The PDK used here is ASAP7 with modified .lib files: the timing, capacitance and power values were changed, while the .lef, .gds and wire RC files are unchanged. All results below are for the modified .lib, and differ from what the original PDK gives.

`src/rtl/sine_sweep_ctrl.sv`:
```
// sine_sweep_ctrl: frequency-sweep sequencer driving a sine generator's en/incr/phase inputs
// Ports:
//   clk, rst                  clock, asynchronous active-high reset
//   start, stop               sweep request (IDLE only), abort request (sweep states only)
//   cfg_incr_start/_end/_step first/last tone increment and per-step change
//   cfg_dwell                 cycles per tone (0 treated as 1)
//   cfg_phase                 phase offset passed to the generator
//   cfg_bidir, cfg_loop       add a down leg / repeat until stop
//   en, incr, phase           registered sine generator controls
//   busy, done                high while sweeping / one-cycle end-of-sweep pulse
module sine_sweep_ctrl #(
    parameter int WIDTH   = 8,
    parameter int DWELL_W = 16
) (
    input  logic               clk,
    input  logic               rst,
    input  logic               start,
    input  logic               stop,
    input  logic [WIDTH-1:0]   cfg_incr_start,
    input  logic [WIDTH-1:0]   cfg_incr_end,
    input  logic [WIDTH-1:0]   cfg_step,
    input  logic [DWELL_W-1:0] cfg_dwell,
    input  logic [WIDTH-1:0]   cfg_phase,
    input  logic               cfg_bidir,
    input  logic               cfg_loop,
    output logic               en,
    output logic [WIDTH-1:0]   incr,
    output logic [WIDTH-1:0]   phase,
    output logic               busy,
    output logic               done
);
    typedef enum logic [1:0] {IDLE, SWEEP_UP, SWEEP_DOWN, DONE} state_t;
    state_t state, state_n;
    logic [DWELL_W-1:0] cnt, cnt_n, s_dwell;
    logic [WIDTH-1:0] s_start, s_end, s_step, incr_n, phase_n, up_next, dn_next;
    logic s_bidir, s_loop, en_n, busy_n, done_n, term, single, fin;
    logic [WIDTH:0] up_sum;
    logic signed [WIDTH:0] dn_diff;
    // Saturating neighbours of the current tone, computed one bit wider so nothing wraps
    assign up_sum  = {1'b0, incr} + {1'b0, s_step};
    assign up_next = (up_sum >= {1'b0, s_end}) ? s_end : up_sum[WIDTH-1:0];
    assign dn_diff = $signed({1'b0, incr}) - $signed({1'b0, s_step});
    assign dn_next = (dn_diff <= $signed({1'b0, s_start})) ? s_start : dn_diff[WIDTH-1:0];
    assign term    = cnt == s_dwell - DWELL_W'(1);
    // A degenerate range plays one tone and finishes regardless of bidir/loop
    assign single  = s_start >= s_end;
    always_comb begin
        state_n = state;
        en_n    = en;
        incr_n  = incr;
        phase_n = phase;
        busy_n  = busy;
        done_n  = 1'b0;
        cnt_n   = cnt;
        fin     = 1'b0;
        case (state)
            IDLE: if (start) begin
                state_n = SWEEP_UP;
                en_n    = 1'b1;
                busy_n  = 1'b1;
                incr_n  = cfg_incr_start;
                phase_n = cfg_phase;
                cnt_n   = '0;
            end
            SWEEP_UP, SWEEP_DOWN: begin
                if (stop) fin = 1'b1;
                else if (!term) cnt_n = cnt + DWELL_W'(1);
                else begin
                    cnt_n = '0;
                    if (state == SWEEP_UP) begin
                        if (!single && incr != s_end) incr_n = up_next;
                        else if (!single && s_bidir) begin
                            state_n = SWEEP_DOWN;
                            incr_n  = dn_next;
                        end
                        else if (!single && s_loop) incr_n = s_start;
                        else fin = 1'b1;
                    end
                    else begin
                        if (incr != s_start) incr_n = dn_next;
                        else if (s_loop) begin
                            state_n = SWEEP_UP;
                            incr_n  = up_next;
                        end
                        else fin = 1'b1;
                    end
                end
            end
            default: state_n = IDLE;
        endcase
        if (fin) begin
            state_n = DONE;
            en_n    = 1'b0;
            busy_n  = 1'b0;
            done_n  = 1'b1;
            cnt_n   = '0;
        end
    end
    always_ff @(posedge clk or posedge rst) begin
        if (rst) begin
            state <= IDLE;
            en    <= 1'b0;
            incr  <= '0;
            phase <= '0;
            busy  <= 1'b0;
            done  <= 1'b0;
            cnt   <= '0;
        end
        else begin
            state <= state_n;
            en    <= en_n;
            incr  <= incr_n;
            phase <= phase_n;
            busy  <= busy_n;
            done  <= done_n;
            cnt   <= cnt_n;
        end
    end
    // Shadow configuration, normalised so zero dwell/step behave as one
    always_ff @(posedge clk or posedge rst) begin
        if (rst) begin
            s_start <= '0;
            s_end   <= '0;
            s_step  <= '0;
            s_dwell <= '0;
            s_bidir <= 1'b0;
            s_loop  <= 1'b0;
        end
        else if (state == IDLE && start) begin
            s_start <= cfg_incr_start;
            s_end   <= cfg_incr_end;
            s_step  <= (cfg_step == '0) ? WIDTH'(1) : cfg_step;
            s_dwell <= (cfg_dwell == '0) ? DWELL_W'(1) : cfg_dwell;
            s_bidir <= cfg_bidir;
            s_loop  <= cfg_loop;
        end
    end
endmodule

```
`config.mk`:
```
export PLATFORM = asap7
export DESIGN_NAME = sine_sweep_ctrl
export DESIGN_NICKNAME = d
export VERILOG_FILES = /design/src/rtl/sine_sweep_ctrl.sv
export SDC_FILE = /design/constraint.sdc
export NUM_CORES = 1
export LEC_CHECK = 0
export ABC_AREA = 1
export BUFFER_PORTS_ARGS = -buffer_cell BUFx3_ASAP7_75t_R
export CAP_MARGIN = 40
export CORE_ASPECT_RATIO = 0.7
export CORE_MARGIN = 1.2
export CORE_UTILIZATION = 64
export CORNER = TC
export CTS_CLUSTER_SIZE = 12
export DETAILED_ROUTE_END_ITERATION = 16
export GPL_TIMING_DRIVEN = 0
export PLACE_DENSITY_LB_ADDON = 0.15
export SYNTH_ARGS = -nofsm -noshare
export SYNTH_HDL_FRONTEND = slang
export SYNTH_SLANG_ARGS = --single-unit
export TC_NLDM_LIB_FILES = /design/modified/asap7sc7p5t_AO_RVT_TT_nldm_211120.lib /design/modified/asap7sc7p5t_INVBUF_RVT_TT_nldm_220122.lib /design/modified/asap7sc7p5t_OA_RVT_TT_nldm_211120.lib /design/modified/asap7sc7p5t_SIMPLE_RVT_TT_nldm_211120.lib /design/modified/asap7sc7p5t_SEQ_RVT_TT_nldm_220123.lib
```
`constraint.sdc`:
```
# times in ps, capacitances in fF
create_clock -name clk -period 1000 [get_ports clk]
set_clock_uncertainty 10 [all_clocks]
set_input_delay 50 -clock clk [delete_from_list [all_inputs] [get_ports clk]]
set_output_delay 50 -clock clk [all_outputs]
set_load 1 [all_outputs]
```
`asap7_excerpts/config.mk`:
```
# Some lines of asap7/config.mk
# A value set with ?= is a default, which the design's own settings replace.
export DONT_USE_CELLS          = *x1p*_ASAP7* *xp*_ASAP7*
export DONT_USE_CELLS          += SDF* ICG*
export PLACE_DENSITY ?= 0.60
export MIN_ROUTING_LAYER       ?= M2
export MIN_CLK_ROUTING_LAYER   ?= M4
export MAX_ROUTING_LAYER       ?= M7
```
`asap7_excerpts/tech.lef`:
```
# Some lines of asap7/lef/asap7_tech_1x_201209.lef
LAYER M1
  TYPE ROUTING ;
  DIRECTION VERTICAL ;
  PITCH 0.036 ;
  WIDTH 0.018 ;
END M1
LAYER M2
  TYPE ROUTING ;
  DIRECTION HORIZONTAL ;
  WIDTH 0.018 ;
  PITCH 0.045 0.036 ;
END M2
LAYER M3
  TYPE ROUTING ;
  DIRECTION VERTICAL ;
  PITCH 0.036 ;
  WIDTH 0.018 ;
END M3
LAYER M4
  TYPE ROUTING ;
  DIRECTION HORIZONTAL ;
  PITCH 0.048 ;
  WIDTH 0.024 ;
END M4
LAYER M5
  TYPE ROUTING ;
  DIRECTION VERTICAL ;
  PITCH 0.048 ;
  WIDTH 0.024 ;
END M5
LAYER M6
  TYPE ROUTING ;
  DIRECTION HORIZONTAL ;
  PITCH 0.064 ;
  WIDTH 0.032 ;
END M6
LAYER M7
  TYPE ROUTING ;
  DIRECTION VERTICAL ;
  PITCH 0.064 ;
  WIDTH 0.032 ;
  TYPE ROUTING ;
  DIRECTION VERTICAL ;
END M7
# Some lines of asap7/lef/asap7sc7p5t_28_R_1x_220121a.lef
SITE asap7sc7p5t
  CLASS CORE ;
  SIZE 0.054 BY 0.270 ;
END asap7sc7p5t
```
`asap7_excerpts/setRC.tcl`:
```
# Some lines of asap7/setRC.tcl
# Resistance in kohm and capacitance in fF, per um of wire. Final timing uses extracted values instead.
set_layer_rc -layer M2 -resistance 4.62311E-02 -capacitance 1.84542E-01
set_layer_rc -layer M3 -resistance 3.63251E-02 -capacitance 1.53955E-01
set_layer_rc -layer M4 -resistance 2.03083E-02 -capacitance 1.89434E-01
set_layer_rc -layer M5 -resistance 1.93005E-02 -capacitance 1.71593E-01
set_layer_rc -layer M6 -resistance 1.18619E-02 -capacitance 1.76146E-01
set_layer_rc -layer M7 -resistance 1.25311E-02 -capacitance 1.47030E-01
set_wire_rc -signal -resistance 3.23151E-02 -capacitance 1.73323E-01
set_wire_rc -clock -resistance 5.13971E-02 -capacitance 1.44549E-01
```
`asap7_excerpts/modified/cells.lib`:
```
/* Modified .lib (not the original ASAP7 values) */
/* An excerpt, not the whole library; the values are the modified ones that the flow read. It holds,
   for a selection of cell families, the type with the most instances after synthesis of run 1. It
   also covers part of the worst setup path after layout of run 1. Delay tables are given for some
   arcs of that path, cut to the rows and columns near its slews and loads. Where several tables fit
   an arc's edges, the slowest sets its delay; tables that set no delay on this path are left out.
   Further tables are examples, with their first few index points only. All files have the units and
   conditions of the first. Everything else is left out. */
/* /design/modified/asap7sc7p5t_AO_RVT_TT_nldm_211120.lib (modified) */
library (asap7sc7p5t_AO_RVT_TT_nldm_211120) {
  delay_model : table_lookup;
  capacitive_load_unit (1,ff);
  leakage_power_unit : "1pW";
  time_unit : "1ps";
  voltage_unit : "1V";
  input_threshold_pct_fall : 50;
  input_threshold_pct_rise : 50;
  nom_voltage : 0.7;
  output_threshold_pct_fall : 50;
  output_threshold_pct_rise : 50;
  slew_lower_threshold_pct_fall : 10;
  slew_lower_threshold_pct_rise : 10;
  slew_upper_threshold_pct_fall : 90;
  slew_upper_threshold_pct_rise : 90;
  lu_table_template (delay_template_7x7_x1) {
    variable_1 : input_net_transition;
    variable_2 : total_output_net_capacitance;
  }
  cell (AO21x1_ASAP7_75t_R) {
    area : 0.08748;
    leakage_power () {
      value : 87.3598;
    }
    pin (Y) {
      direction : output;
      function : "(A1 * A2) + (B)";
      timing () {
        related_pin : "A1";
        timing_sense : positive_unate;
        timing_type : combinational;
        cell_rise (delay_template_7x7_x1) {
          index_1 ("5, 10, 20, 40");
          index_2 ("0.72, 1.44, 2.88");
          values ( \
            "9.76053, 11.6763, 15.1574", \
            "10.4091, 12.3239, 15.8018", \
            "11.6004, 13.5172, 17.0022", \
            "13.4605, 15.4101, 18.9546" \
          );
        }
      }
    }
    pin (A1) {
      direction : input;
      capacitance : 0.745074;
    }
    pin (A2) {
      direction : input;
      capacitance : 0.763827;
    }
    pin (B) {
      direction : input;
      capacitance : 0.764788;
    }
  }
}
/* /design/modified/asap7sc7p5t_INVBUF_RVT_TT_nldm_220122.lib (modified) */
library (asap7sc7p5t_INVBUF_RVT_TT_nldm_211120) {
  lu_table_template (delay_template_7x7_x1) {
    variable_1 : input_net_transition;
    variable_2 : total_output_net_capacitance;
  }
  cell (BUFx2_ASAP7_75t_R) {
    area : 0.0729;
    leakage_power () {
      value : 148.704;
    }
    pin (Y) {
      direction : output;
      function : "A";
      timing () {
        related_pin : "A";
        timing_sense : positive_unate;
        timing_type : combinational;
        cell_rise (delay_template_7x7_x1) {
          index_1 ("5, 10");
          index_2 ("5.76, 11.52, 23.04");
          values ( \
            "16.7211, 24.0143, 38.4129", \
            "17.88, 25.1297, 39.5125" \
          );
        }
      }
    }
    pin (A) {
      direction : input;
      capacitance : 0.694563;
    }
  }
  cell (INVx1_ASAP7_75t_R) {
    area : 0.04374;
    leakage_power () {
      value : 60.879;
    }
    pin (Y) {
      direction : output;
      function : "!A";
      timing () {
        related_pin : "A";
        timing_sense : negative_unate;
        timing_type : combinational;
        cell_rise (delay_template_7x7_x1) {
          index_1 ("20, 40, 80, 160");
          index_2 ("1.44, 2.88, 5.76, 11.52");
          values ( \
            "11.4514, 15.8735, 24.3431, 41.2814", \
            "15.5239, 21.1771, 29.9714, 46.8847", \
            "21.0925, 29.0555, 40.7397, 58.4649", \
            "28.7285, 39.7957, 56.0781, 79.575" \
          );
        }
      }
    }
    pin (A) {
      direction : input;
      capacitance : 0.725316;
    }
  }
}
/* /design/modified/asap7sc7p5t_OA_RVT_TT_nldm_211120.lib (modified) */
library (asap7sc7p5t_OA_RVT_TT_nldm_211120) {
  lu_table_template (delay_template_7x7_x1) {
    variable_1 : input_net_transition;
    variable_2 : total_output_net_capacitance;
  }
  cell (OA21x2_ASAP7_75t_R) {
    area : 0.10206;
    pin (Y) {
      direction : output;
      function : "(A1 * B) + (A2 * B)";
      timing () {
        related_pin : "A2";
        timing_sense : positive_unate;
        timing_type : combinational;
        cell_rise (delay_template_7x7_x1) {
          index_1 ("10, 20, 40");
          index_2 ("1.44, 2.88");
          values ( \
            "12.9558, 15.1233", \
            "14.7981, 16.9855", \
            "17.9702, 20.1875" \
          );
        }
      }
    }
    pin (A1) {
      direction : input;
      capacitance : 0.582418;
    }
    pin (A2) {
      direction : input;
      capacitance : 0.614136;
    }
    pin (B) {
      direction : input;
      capacitance : 0.601287;
    }
  }
  cell (OAI21x1_ASAP7_75t_R) {
    area : 0.11664;
    leakage_power () {
      value : 100.861;
    }
    pin (Y) {
      direction : output;
      function : "(!A1 * !A2) + (!B)";
    }
    pin (A1) {
      direction : input;
      capacitance : 1.16802;
    }
    pin (A2) {
      direction : input;
      capacitance : 1.00012;
    }
    pin (B) {
      direction : input;
      capacitance : 1.31322;
    }
  }
}
/* /design/modified/asap7sc7p5t_SIMPLE_RVT_TT_nldm_211120.lib (modified) */
library (asap7sc7p5t_SIMPLE_RVT_TT_nldm_211120) {
  lu_table_template (delay_template_7x7_x1) {
    variable_1 : input_net_transition;
    variable_2 : total_output_net_capacitance;
  }
  power_lut_template (power_template_7x7_x1) {
    variable_1 : input_transition_time;
    variable_2 : total_output_net_capacitance;
  }
  cell (AND2x2_ASAP7_75t_R) {
    area : 0.08748;
    leakage_power () {
      value : 184.237;
    }
    pin (Y) {
      direction : output;
      function : "(A * B)";
      timing () {
        related_pin : "A";
        timing_sense : positive_unate;
        timing_type : combinational;
        cell_rise (delay_template_7x7_x1) {
          index_1 ("5, 10, 20");
          index_2 ("1.44, 2.88");
          values ( \
            "14.9124, 17.6622", \
            "15.842, 18.5835", \
            "17.6136, 20.3504" \
          );
        }
      }
    }
    pin (A) {
      direction : input;
      capacitance : 0.463993;
    }
    pin (B) {
      direction : input;
      capacitance : 0.505269;
    }
  }
  cell (FAx1_ASAP7_75t_R) {
    area : 0.20412;
    leakage_power () {
      value : 218.555;
    }
    pin (CON) {
      direction : output;
      function : "(!A * !B) + (!A * !CI) + (!B * !CI)";
    }
    pin (SN) {
      direction : output;
      function : "(A * B * !CI) + (A * !B * CI) + (!A * B * CI) + (!A * !B * !CI)";
      timing () {
        related_pin : "CI";
        timing_sense : non_unate;
        timing_type : combinational;
        cell_fall (delay_template_7x7_x1) {
          index_1 ("20, 40");
          index_2 ("1.44, 2.88, 5.76");
          values ( \
            "56.3388, 84.7166, 140.121", \
            "62.7844, 91.126, 146.344" \
          );
        }
      }
    }
    pin (A) {
      direction : input;
      capacitance : 1.93658;
    }
    pin (B) {
      direction : input;
      capacitance : 2.11651;
    }
    pin (CI) {
      direction : input;
      capacitance : 1.58413;
    }
  }
  cell (NAND2x1_ASAP7_75t_R) {
    area : 0.08748;
    leakage_power () {
      value : 64.7772;
    }
    pin (Y) {
      direction : output;
      function : "(!A) + (!B)";
      timing () {
        related_pin : "A";
        timing_sense : negative_unate;
        timing_type : combinational;
        cell_rise (delay_template_7x7_x1) {
          index_1 ("5, 10");
          index_2 ("0.72, 1.44");
          values ( \
            "11.6224, 14.9423", \
            "13.5436, 16.9725" \
          );
        }
      }
    }
    pin (A) {
      direction : input;
      capacitance : 0.980281;
    }
    pin (B) {
      direction : input;
      capacitance : 0.980428;
    }
  }
  cell (NOR2x1_ASAP7_75t_R) {
    area : 0.08748;
    leakage_power () {
      value : 73.8565;
    }
    pin (Y) {
      direction : output;
      function : "(!A * !B)";
      internal_power () {
        related_pin : "B";
        rise_power (power_template_7x7_x1) {
          index_1 ("5, 10");
          index_2 ("0.72, 1.44");
          values ( \
            "0.36493, 0.372082", \
            "0.35336, 0.364365" \
          );
        }
      }
    }
    pin (A) {
      direction : input;
      capacitance : 1.12152;
    }
    pin (B) {
      direction : input;
      capacitance : 1.13924;
    }
  }
  cell (NOR3x1_ASAP7_75t_R) {
    area : 0.16038;
    pin (Y) {
      direction : output;
      function : "(!A * !B * !C)";
      timing () {
        related_pin : "A";
        timing_sense : negative_unate;
        timing_type : combinational;
        cell_rise (delay_template_7x7_x1) {
          index_1 ("10, 20");
          index_2 ("2.88, 5.76");
          values ( \
            "14.3125, 22.766", \
            "16.4452, 24.9541" \
          );
        }
      }
    }
    pin (A) {
      direction : input;
      capacitance : 1.47374;
    }
    pin (B) {
      direction : input;
      capacitance : 1.4316;
    }
    pin (C) {
      direction : input;
      capacitance : 1.38342;
    }
  }
  cell (OR3x1_ASAP7_75t_R) {
    area : 0.08748;
    leakage_power () {
      value : 83.9685;
    }
    pin (Y) {
      direction : output;
      function : "(A) + (B) + (C)";
      timing () {
        related_pin : "A";
        timing_sense : positive_unate;
        timing_type : combinational;
        cell_rise (delay_template_7x7_x1) {
          index_1 ("5, 10");
          index_2 ("0.72, 1.44");
          values ( \
            "7.84977, 9.65535", \
            "8.83844, 10.6406" \
          );
        }
      }
    }
    pin (A) {
      direction : input;
      capacitance : 0.632915;
    }
    pin (B) {
      direction : input;
      capacitance : 0.591776;
    }
    pin (C) {
      direction : input;
      capacitance : 0.592082;
    }
  }
  cell (TIEHIx1_ASAP7_75t_R) {
    area : 0.04374;
    leakage_power () {
      value : 0.94698;
    }
    pin (H) {
      direction : output;
      function : "1";
    }
  }
  cell (XNOR2x2_ASAP7_75t_R) {
    area : 0.16038;
    pin (Y) {
      direction : output;
      function : "(A * B) + (!A * !B)";
      timing () {
        related_pin : "B";
        timing_sense : positive_unate;
        timing_type : combinational;
        when : "A";
        cell_fall (delay_template_7x7_x1) {
          index_1 ("80, 160");
          index_2 ("1.44, 2.88");
          values ( \
            "29.1406, 31.8146", \
            "36.3435, 39.2348" \
          );
        }
      }
    }
    pin (A) {
      direction : input;
      capacitance : 0.894843;
    }
    pin (B) {
      direction : input;
      capacitance : 0.86512;
    }
  }
  cell (XOR2x2_ASAP7_75t_R) {
    area : 0.16038;
    leakage_power () {
      value : 287.154;
    }
    pin (Y) {
      direction : output;
      function : "(A * !B) + (!A * B)";
      internal_power () {
        related_pin : "B";
        when : "!A";
        rise_power (power_template_7x7_x1) {
          index_1 ("5, 10, 20");
          index_2 ("1.44, 2.88");
          values ( \
            "0.186175, 0.191998", \
            "0.183541, 0.189684", \
            "0.18092, 0.186391" \
          );
        }
      }
    }
    pin (A) {
      direction : input;
      capacitance : 0.84717;
    }
    pin (B) {
      direction : input;
      capacitance : 0.894269;
    }
  }
}
/* /design/modified/asap7sc7p5t_SEQ_RVT_TT_nldm_220123.lib (modified) */
library (asap7sc7p5t_SEQ_RVT_TT_nldm_220123) {
  lu_table_template (delay_template_7x7) {
    variable_1 : input_net_transition;
    variable_2 : total_output_net_capacitance;
  }
  power_lut_template (passive_power_template_7x1) {
    variable_1 : input_transition_time;
  }
  cell (DFFASRHQNx1_ASAP7_75t_R) {
    area : 0.37908;
    leakage_power () {
      value : 210.645;
    }
    pin (QN) {
      direction : output;
      function : "IQN";
      timing () {
        related_pin : "CLK";
        timing_sense : non_unate;
        timing_type : rising_edge;
        cell_fall (delay_template_7x7) {
          index_1 ("20, 40");
          index_2 ("2.88, 5.76");
          values ( \
            "78.0907, 92.5967", \
            "84.2118, 98.7222" \
          );
        }
      }
    }
    pin (CLK) {
      direction : input;
      capacitance : 0.560108;
      internal_power () {
        when : "(!D * !RESETN * !SETN * !QN)";
        rise_power (passive_power_template_7x1) {
          index_1 ("5, 10, 20");
          values ( \
            "0.242983, 0.240338, 0.235897" \
          );
        }
      }
    }
    pin (D) {
      direction : input;
      capacitance : 0.679632;
    }
    pin (RESETN) {
      direction : input;
      capacitance : 0.895146;
    }
    pin (SETN) {
      direction : input;
      capacitance : 1.30613;
    }
    ff (IQN,IQNN) {
      clear : "!SETN";
      clocked_on : "CLK";
      next_state : "!D";
      preset : "!RESETN";
    }
  }
}
```
The following results are with the modified .lib, not the original.
# Word-level counts from Yosys, hierarchy flattened
# Cells that the tools add are included.
[word_totals]
ff_bits = 78
out_inout_bits = 19
elab_cells = 96
[classes]
n_addsub = 4
n_lt_le_gt_ge = 3
mux = 42
n_reduce_logical = 18
eq_ne = 17
[ops]
columns = ["op", "n"]
rows = [
  ["8-bit two-way mux", 12],
  ["16-bit two-way mux", 5],
  ["16-bit case mux with 2 select lines", 1],
  ["4-bit != test (second input constant)", 5],
  ["2-bit two-way mux", 9],
  ["16-bit by 1-bit adder with 16-bit output (second input constant)", 1],
  ["16-bit == test", 1],
  ["16-bit logical NOT", 1],
  ["8-bit != test", 2],
  ["8-bit case mux with 2 select lines", 1],
  ["16-bit by 1-bit subtractor with 16-bit output (second input constant)", 1],
  ["1-bit two-way mux", 13],
  ["8-bit by 8-bit adder with 9-bit output", 1],
  ["9-bit by 8-bit greater-or-equal comparator with 1-bit output", 1],
  ["9-bit <= comparator", 1],
  ["3-bit != test (second input constant)", 3],
  ["8-bit by 8-bit subtractor with 9-bit output", 1],
  ["8-bit greater-or-equal comparator", 1],
  ["8-bit logical NOT", 1],
  ["7-bit AND reduction", 1],
  ["2-bit != test (second input constant)", 3],
  ["6-bit AND reduction", 1],
  ["2-bit nonzero test", 3],
  ["5-bit != test (second input constant)", 1],
  ["other kinds (10)", 14],
]

# Longest topological paths before layout
# Gate-level depths: netlist of run 1.
[logic_depth]
ltp_word = 12
mapped_depth = 20
depth_no_buf = 19

# Least setup slack after synthesis of run 1
# OpenSTA, ideal clock, no wires.
[synth_path]
path_type = "reg2reg"
startpoint = "reg incr[0]"
endpoint = "reg incr[4]"
period_less_slack_ps = 460.1
arrival_ps = 429.7
stages_incl_launch_ff = 20
setup_ps = 20.3
required_ps = 969.7
path_slack_ps = 539.9
path_cell_list = "DFFASRHQNx1 INVx4 NOR2x1 FAx1 AO21x1 AO22x1 AO21x1 AOI22x1 FAx1 XNOR2x2 AO21x1 AO21x1 AO221x1 NOR3x1 AO21x1 BUFx2 OA21x2 AO21x1 OAI21x1 OAI21x1"
[synth_between]
elab_chain_cells = 9
[synth_rtl]
columns = ["element", "line", "rtl"]
rows = [
  ["start, declared", "27", "output logic [WIDTH-1:0] incr,"],
  ["start signal, assigned", "112", "incr <= incr_n;"],
  ["8-bit by 8-bit adder with 9-bit output / 8-bit by 8-bit subtractor with 9-bit output (equally long branches)", "40, 42", ""],
  ["9-bit by 8-bit greater-or-equal comparator with 1-bit output / 9-bit <= comparator (equally long branches)", "41, 43", ""],
  ["8-bit two-way mux, on equally long branches", "41, 43", ""],
  ["8-bit two-way mux, on equally long branches", "81, 72", ""],
  ["8-bit two-way mux, on equally long branches", "80, 71", ""],
  ["8-bit two-way mux", "70", "if (state == SWEEP_UP) begin"],
  ["8-bit two-way mux", "67", "else if (!term) cnt_n = cnt + DWELL_W'(1);"],
  ["8-bit two-way mux", "66", "if (stop) fin = 1'b1;"],
  ["8-bit case mux with 2 select lines", "56", "case (state)"],
]
# Several ways; a longest one is shown, not always the timed one. The select of a mux whose other input is x is not followed.
# A chain may end at the register's enable or synchronous reset.

# Worst setup path in the final report of run 1
[layout_path]
startpoint = "reg s_step[1]"
endpoint = "reg incr[4]"
[layout_between]
elab_chain_cells = 9
[layout_rtl]
columns = ["element", "line", "rtl"]
rows = [
  ["start, declared", "35", "logic [WIDTH-1:0] s_start, s_end, s_step, incr_n, phase_n, up_next, dn_next;"],
  ["start signal, assigned", "132", "s_step <= (cfg_step == '0) ? WIDTH'(1) : cfg_step;"],
  ["8-bit by 8-bit adder with 9-bit output / 8-bit by 8-bit subtractor with 9-bit output (equally long branches)", "40, 42", ""],
  ["9-bit by 8-bit greater-or-equal comparator with 1-bit output / 9-bit <= comparator (equally long branches)", "41, 43", ""],
  ["8-bit two-way mux, on equally long branches", "41, 43", ""],
  ["8-bit two-way mux, on equally long branches", "81, 72", ""],
  ["8-bit two-way mux, on equally long branches", "80, 71", ""],
  ["8-bit two-way mux (*)", "70", ""],
  ["8-bit two-way mux (*)", "67", ""],
  ["8-bit two-way mux (*)", "66", ""],
  ["8-bit case mux with 2 select lines (*)", "56", ""],
]
# Every way passes the cells marked *; elsewhere a longest branch is shown, timed or not. The select of a mux whose other input is x is not followed.

# The excerpt's cells in the synthesized netlist of run 1
[synth_cell_usage]
columns = ["cell", "n", "area_um2"]
rows = [
  ["NOR2x1", 94, 8.223],
  ["INVx1", 84, 3.674],
  ["DFFASRHQNx1", 78, 29.568],
  ["AO21x1", 74, 6.474],
  ["XOR2x2", 52, 8.340],
  ["OAI21x1", 48, 5.599],
  ["OR3x1", 29, 2.537],
  ["BUFx2", 21, 1.531],
  ["OA21x2", 19, 1.939],
  ["AND2x2", 17, 1.487],
  ["NAND2x1", 17, 1.487],
  ["XNOR2x2", 10, 1.604],
  ["FAx1", 6, 1.225],
  ["NOR3x1", 6, 0.962],
  ["TIEHIx1", 1, 0.044],
  ["types not in the excerpt (24)", 127, 15.163],
  ["all cells", 683, 89.857],
]

# Cell delays on the worst setup path of the routed design of run 1
# Loads are pin plus wire capacitance. Wire resistance can move a delay away from a plain table lookup.
[layout_path_start]
path_type = "reg2reg"
launch_clock_arrival_ps = 44.8
[layout_path_arcs]
columns = ["cell", "pins", "edges", "wire_delay_in_ps", "input_transition_ps", "load_fF", "cell_delay_ps"]
rows = [
  ["DFFASRHQNx1", "CLK to QN", "rise to fall", 0.0, 23.5, 4.88, 88.9],
  ["INVx1", "A to Y", "fall to rise", 0.9, 58.3, 4.48, 30.2],
  ["FAx1", "B to CON", "rise to fall", 0.4, 39.8, 2.29, 37.1],
  ["AO21x1", "B to Y", "fall to fall", 0.4, 52.3, 0.68, 17.8],
  ["AO22x1", "B2 to Y", "fall to fall", 0.1, 6.4, 2.81, 19.0],
  ["AO21x1", "B to Y", "fall to fall", 0.3, 15.2, 1.86, 16.1],
  ["AOI22x1", "B1 to Y", "fall to rise", 0.4, 11.4, 1.98, 11.1],
  ["FAx1", "CI to SN", "rise to fall", 0.3, 21.1, 4.06, 105.6],
  ["XNOR2x2", "B to Y", "fall to fall", 0.8, 127.1, 2.75, 35.8],
  ["AO21x1", "B to Y", "fall to fall", 0.2, 13.5, 2.27, 16.7],
  ["AO21x1", "B to Y", "fall to fall", 0.2, 12.8, 0.79, 13.4],
  ["AO221x1", "C to Y", "fall to fall", 0.1, 6.2, 1.68, 19.8],
  ["NOR3x1", "A to Y", "fall to rise", 0.2, 11.5, 3.56, 16.5],
  ["AO21x1", "A1 to Y", "rise to rise", 0.3, 28.8, 0.85, 12.7],
  ["BUFx2", "A to Y", "rise to rise", 0.1, 7.1, 9.15, 20.8],
  ["OA21x2", "A2 to Y", "rise to rise", 1.2, 29.4, 0.77, 15.3],
  ["AO21x1", "A1 to Y", "rise to rise", 0.0, 5.8, 1.41, 11.6],
  ["OAI21x1", "A1 to Y", "rise to fall", 0.2, 9.9, 1.34, 6.2],
  ["OAI21x1", "A2 to Y", "fall to rise", 0.2, 12.6, 0.94, 7.8],
]
[layout_path_end]
arrival_ps = 553.2
required_ps = 1014.9
path_slack_ps = 461.7

The following results are with the modified .lib, not the original.
==> metrics, run 1 <==
run status completed; total grt overflow 0; R2R depth 18; Synth top area share 32.91%; sink count of the clock tree 78; reg2reg start s_step[1]; die width 16.56 um; CP endpoint kind flip-flop; share of layout cells above drive strength 1 34.56%; drt pass-1 iters 4; Simple-Gate Fraction of Synth Area 22.02%; Mean Syn Cell Area 0.1316 sq um; row cnt 36; post-synthesis register bit count 78; largest family of logic cells by synthesized area compound AO/OA/AOI/OAI gates; post-detail-place hpwl 1.607 mm; Setup CP Type flip-flop to flip-flop; Slew @ Worst Pin 153.7 ps; max_cap viols 0; slew margin rel. 51.98%; CTS tree built; Mapped Area 89.86 sq um; Worst-Skew Late Latency 45 ps; CTS max path bufs 2; ant diodes 0; Post-Syn Instances 683; Synth-to-Final Area Change 20.83%; CTS root buf BUFx4; total core area 137.0 sq um; Die Y 12.31 um; Worst Hold End state[1]; worst hold stages 4; fin crit period 538.3 ps; Reg2Reg Capture Point incr[4]; Top Ports 73; post-synth top area cell DFFASRHQNx1; first-pass GRT wire length 3.220 mm; H-tree levels 3; hold path start stop; final setup fails 0; routed len/inst 2.100 um; synth warn 1; primary flip-flop cell chosen by synthesis mapping DFFASRHQNx1; Tot GR Track Use 12.23%; XOR/XNOR Fraction of Synth Area 11.65%; Final period util 53.83%; critical path peak fanout 9; die area 203.9 sq um; DR vias/cell 7.227; area share of fa/ha/maj cells after synthesis 1.947%; Worst Hold Class input port to flip-flop; largest net degree at the start of global routing 37; cts bufs inserted 9; fillcell total 629; final slew viol count 0; Starting Density 65.59%; Arrival @ worst endpoint 553 ps; Area contributors post-synth DFFASRHQNx1 (33%), XOR2x2 (9.3%), NOR2x1 (9.2%); complex-gate fraction of the synthesized area 24.53%; final WL 2.041 mm; final number of hold-violating endpoints 0; WP data required 1015 ps; vias in the first global route 6427; GPL Wtd Cong 0.6050; DRC viols 0; count of cell types in the netlist 39; DR vias 7025; PortBufs 72; Detail Route Antenna Nets 0; initial DRC count 234; FMAX 1858 MHz; Layout Nets 955; Final TNS setup 0 ps; Seq/Total Area, Yosys 32.91%; Critical Path Start Type flip-flop; r2r setup slk 462 ps; RSZ-0062 raised after global routing false; Worst-path clk slew 24 ps; ys async rst share 100.0%
==> cell type report <==
class                      count  area, sq um  share of cell area [%]
clock inverter                 7        1.618                   1.491
buffer                        25        2.056                   1.893
tap                           72        2.100                   1.934
tie                           78        3.412                   3.142
timing repair buffer         124        10.70                   9.856
sequential                    78        29.57                   27.23
clock buffer                   9       0.9185                  0.8460
inverter                      91        4.155                   3.827
multi-input combinational    488        54.05                   49.78
==> worst max-delay path: stages (launching register included) <==
cell	delay, ps
DFFASRHQNx1	89
INVx1	30
FAx1	37
AO21x1	18
AO22x1	19
AO21x1	16
AOI22x1	11
FAx1	106
XNOR2x2	36
AO21x1	17
AO21x1	13
AO221x1	20
NOR3x1	16
AO21x1	13
BUFx2	21
OA21x2	15
AO21x1	12
OAI21x1	6
OAI21x1	8
==> state kept, by name, summed over array words and instances (netlist names) <==
name / flops
cnt: 16
s_dwell: 16
incr: 8
phase: 8
s_end: 8
s_start: 8
s_step: 8
state: 2
busy: 1
done: 1
s_bidir: 1
s_loop: 1
==> synthesized netlist by cell type (all sizes together), types with 9 or more instances <==
master and count:
AND3 10, AOI21 27, OR4 11, DFFASRHQN 78, BUF 25, XNOR2 13
OR3 29, INV 91, OAI21 48, NOR2 99, AO21 76, AO32 9
XOR2 52, NAND2 26, AND2 17, OA21 19
==> placed cells by master (no fill, tap or decap), drive strengths merged <==
cell	synthesis	routed
AND3	10	10
FA	6	6
OR4	11	11
OA211	8	8
AO21	76	76
XNOR2	13	13
XOR2	52	52
BUF	25	158
AOI21	27	27
NAND2	26	26
TIEHI	1	78
DFFASRHQN	78	78
OA21	19	19
OA22	2	2
NOR2	99	99
AO221	3	3
NOR3	6	6
AOI211	4	4
AND2	17	17
AOI22	3	3
OAI22	3	3
MAJ	4	4
AO22	3	3
INV	91	94
OAI21	48	48
OR5	2	2
OR2	8	8
CKINVDC	0	4
AO32	9	9
OR3	29	29
==> worst max-delay path by stage <==
stage / startpoint / end / cells past startpoint
after floorplan: incr[0] / incr[4] / 19
after global placement: incr[0] / incr[4] / 19
after detailed placement: incr[0] / incr[4] / 19
after CTS: incr[0] / incr[4] / 19
after global routing: incr[0] / incr[4] / 19
final: s_step[1] / incr[4] / 18
==> what timing repair did <==
item / 4_1_cts / 5_1_grt
hold endpoints to repair: 45 / 13
resized for setup: 0 / 0
hold buffers: 39 / 11
setup buffers: 0 / 0
==> metal layers <==
metal / global-route usage [%] / share of wire [%] / wire, um
M4: 4.670 / 16 / 324
M2: 30.38 / 37 / 761
M7: 0 / 0 / 0
M6: 0 / 0 / 0
M3: 23.11 / 45 / 922
M5: 1.669 / 1.6 / 33
==> stage by stage <==
step | hold WS, ps | worst slack [ps] | area [sq um] | instances | util, %
after global routing | 5.238 | 451.9 | 108.6 | 972 | 79.26
after CTS | 0.1454 | 475.7 | 107.8 | 961 | 78.67
after global placement | 49.10 | 488.0 | 101.6 | 904 | 74.18
final | 6.937 | 461.7 | 108.6 | 972 | 79.26
after floorplan | 39.41 | 539.9 | 93.22 | 760 | -
after detailed placement | 40.50 | 482.2 | 102.4 | 906 | 74.74
==> kinds of logic (layout without fill, tap and decap cells) <==
family,after synthesis,after routing
XOR/XNOR,65,65
adder cells (fa/ha/maj),10,10
AO/OA/AOI/OAI,205,205
flip-flops,78,78
buffers and inverters,116,256
AND/OR/NAND/NOR,208,208
other,1,78
Power of run 1 is left out: the tool's default activity adds up to more than one toggle a clock period on the data nets, which glitch-free logic cannot reach.
==> inputs of run 2 (changes only) <==
--- a/config.mk
+++ b/config.mk
@@ -10,7 +10,7 @@
 export CAP_MARGIN = 40
 export CORE_ASPECT_RATIO = 0.7
 export CORE_MARGIN = 1.2
-export CORE_UTILIZATION = 64
+export CORE_UTILIZATION = 60
 export CORNER = TC
 export CTS_CLUSTER_SIZE = 12
 export DETAILED_ROUTE_END_ITERATION = 16
==> constraint.sdc (replaced) <==
# times in ps, capacitances in fF
create_clock -name clk -period 540 [get_ports clk]
set_clock_uncertainty 10 [all_clocks]
set_input_delay 27 -clock clk [delete_from_list [all_inputs] [get_ports clk]]
set_output_delay 27 -clock clk [all_outputs]
set_load 1 [all_outputs]
The following results are with the modified .lib, not the original.
==> run 2 against run 1 <==
Register-to-register slack worse by 440 ps. Final cell count is 12% higher. Global-route usage is 1.4 points higher. Design area is 7.4% higher. Hold slack worse by 5.2 ps. Worst setup slack worse by 440 ps. Routed wire length is 17% higher. First-iteration DRC count is 20% lower. Sequential share of layout area is 1.9 points lower. Highest routed layer unchanged.
==> metrics, run 2 (same netlist as run 1, synthesis figures left out) <==
run status completed (unchanged); commonest non-fill, non-tap cell in the layout BUFx2 (was NOR2x1); post_cts resized 0 (unchanged); Die Y 12.64 um (was 12.31 um); ant diodes 0 (unchanged); Arrival @ worst endpoint 531 ps (was 553 ps); Critical Path Start Type flip-flop (unchanged); DR vias/cell 7.219 (was 7.227); critical path's slowest cell FAx1 (unchanged); share of layout cells above drive strength 1 41.74% (was 34.56%); Worst-path clk slew 21 ps (was 24 ps); fin crit period 515.1 ps (was 538.3 ps); drt pass-1 iters 4 (unchanged); WP buf/inv 3 (was 2); DR vias 7833 (was 7025); Max stage delay on crit path 99 ps (was 106 ps); wire length on M4 383 um (was 324 um); final number of hold-violating endpoints 0 (unchanged); final slew viol count 0 (unchanged); Starting Density 61.69% (was 65.59%); CP Cell Sequence INVx4 -> NOR2x1 -> FAx1 -> AO21x1 -> AO22x1 -> AO21x1 -> AOI22x1 -> FAx1 -> INVx1 -> FAx1 -> AO221x1 -> OAI21x1 -> AO21x1 -> BUFx2 -> OA21x2 -> AO21x1 -> OAI21x1 -> OAI21x1 (was INVx1 -> FAx1 -> AO21x1 -> AO22x1 -> AO21x1 -> AOI22x1 -> FAx1 -> XNOR2x2 -> AO21x1 -> AO21x1 -> AO221x1 -> NOR3x1 -> AO21x1 -> BUFx2 -> OA21x2 -> AO21x1 -> OAI21x1 -> OAI21x1); initial DRC count 187 (was 234); Final TNS setup 0 ps (unchanged); Detail Route Antenna Nets 0 (unchanged); die area 215.2 sq um (was 203.9 sq um); total core area 145.7 sq um (was 137.0 sq um); first-pass GRT wire length 3.724 mm (was 3.220 mm); GPL Wtd Cong 0.6195 (was 0.6050); vias in the first global route 7164 (was 6427); PortBufs 72 (unchanged); Layout Nets 1066 (was 955); final setup fails 0 (unchanged); total grt overflow 0 (unchanged); FMAX 1941 MHz (was 1858 MHz); critical path peak fanout 9 (unchanged); RSZ-0062 raised after global routing false (unchanged); non-filler cells, final 1085 (was 972); DRC viols 0 (unchanged); final WL 2.387 mm (was 2.041 mm); row cnt 37 (was 36); Inst Count DP 908 (was 906); most frequent CP cell AO21x1 (unchanged); Worst Hold Class input port to flip-flop (unchanged); routed len/inst 2.200 um (was 2.100 um); fillcell total 626 (was 629); sink count of the clock tree 78 (unchanged); wl on M2 832 um (was 761 um); Final period util 95.38% (was 53.83%); H-tree levels 3 (unchanged); Synth-to-Final Area Change 29.77% (was 20.83%); CP endpoint kind flip-flop (unchanged); most frequent cells in the layout BUFx2 (180), NOR2x1 (94), INVx1 (83) (was NOR2x1 (94), INVx1 (83), DFFASRHQNx1 (78), TIEHIx1 (78), BUFx3 (75)); Tot GR Track Use 13.59% (was 12.23%); cts bufs inserted 9 (unchanged); Top Ports 73 (unchanged); CTS max path bufs 2 (unchanged); max_cap viols 0 (unchanged); Slew @ Worst Pin 155.6 ps (was 153.7 ps); slew margin rel. 51.38% (was 51.98%); CTS tree built (unchanged); Setup CP Type flip-flop to flip-flop (unchanged); Largest regs cnt: 16 flops, s_dwell: 16 flops (unchanged); WP data required 556 ps (was 1015 ps); M3 wire length 1.135 mm (was 922 um); post-detail-place hpwl 1.597 mm (was 1.607 mm); Worst-Skew Late Latency 46 ps (was 45 ps); Worst path top cell family by delay adder cells (was compound AO/OA/AOI/OAI gates); CTS root buf BUFx4 (unchanged); largest net degree at the start of global routing 34 (was 37); die width 17.03 um (was 16.56 um)
## run 2: final timing paths
path                            start          to  slack, ps  cells past startpoint
min in group asynchronous         rst    phase[2]          7                      6
max in group asynchronous         rst     incr[4]        473                      6
min reg2reg                s_dwell[0]  s_dwell[0]         61                      1
min                             start    state[1]          2                      6
max                           incr[0]     incr[4]         25                     18
max reg2reg                   incr[0]     incr[4]         25                     18
## run 2: per-layer routing
layer  share of wire, %  global-route usage [%]
M3                   48                   26.60
M4                   16                   4.685
M5                  1.5                   2.052
M6                    0                       0
M7                    0                       0
M2                   35                   33.19
## run 2: repair_timing
action,in CTS,in global routing
endpoints found under the setup margin,0,2
hold buffers,158,1
setup buffers,0,2
endpoints found under the hold margin,76,1
## run 2: layout make-up
| cell class | count | area, sq um | area share [%] |
|---|---|---|---|
| plain buffers | 25 | 2.056 | 1.763 |
| clock buffers | 9 | 0.9185 | 0.7877 |
| clock inverters | 7 | 1.589 | 1.363 |
| inverters | 91 | 4.155 | 3.563 |
| multi-input cells | 488 | 54.05 | 46.35 |
| flip-flops and latches | 78 | 29.57 | 25.36 |
| well taps | 74 | 2.158 | 1.850 |
| tie cells | 78 | 3.412 | 2.926 |
| repair buffers | 235 | 18.71 | 16.04 |
## run 2: through the flow
step	setup WS [ps]	area, sq um	util [%]	hold slack (ps)
final	24.93	116.6	80.06	1.689
after detailed placement	22.18	102.3	70.26	25.34
after CTS	16.54	116.4	79.89	0.07256
after global routing	14.53	116.6	80.06	2.010
after global placement	26.89	101.7	69.81	26.12
after floorplan	79.94	93.22	-	16.41
## run 2: worst register-to-register path: stages, from the launching register on
cell,delay [ps]
DFFASRHQNx1,96
INVx4,20
NOR2x1,12
FAx1,38
AO21x1,16
AO22x1,18
AO21x1,13
AOI22x1,9
FAx1,27
INVx1,18
FAx1,99
AO221x1,32
OAI21x1,14
AO21x1,11
BUFx2,21
OA21x2,16
AO21x1,12
OAI21x1,6
OAI21x1,7
Power of run 2 is left out for the same reason.
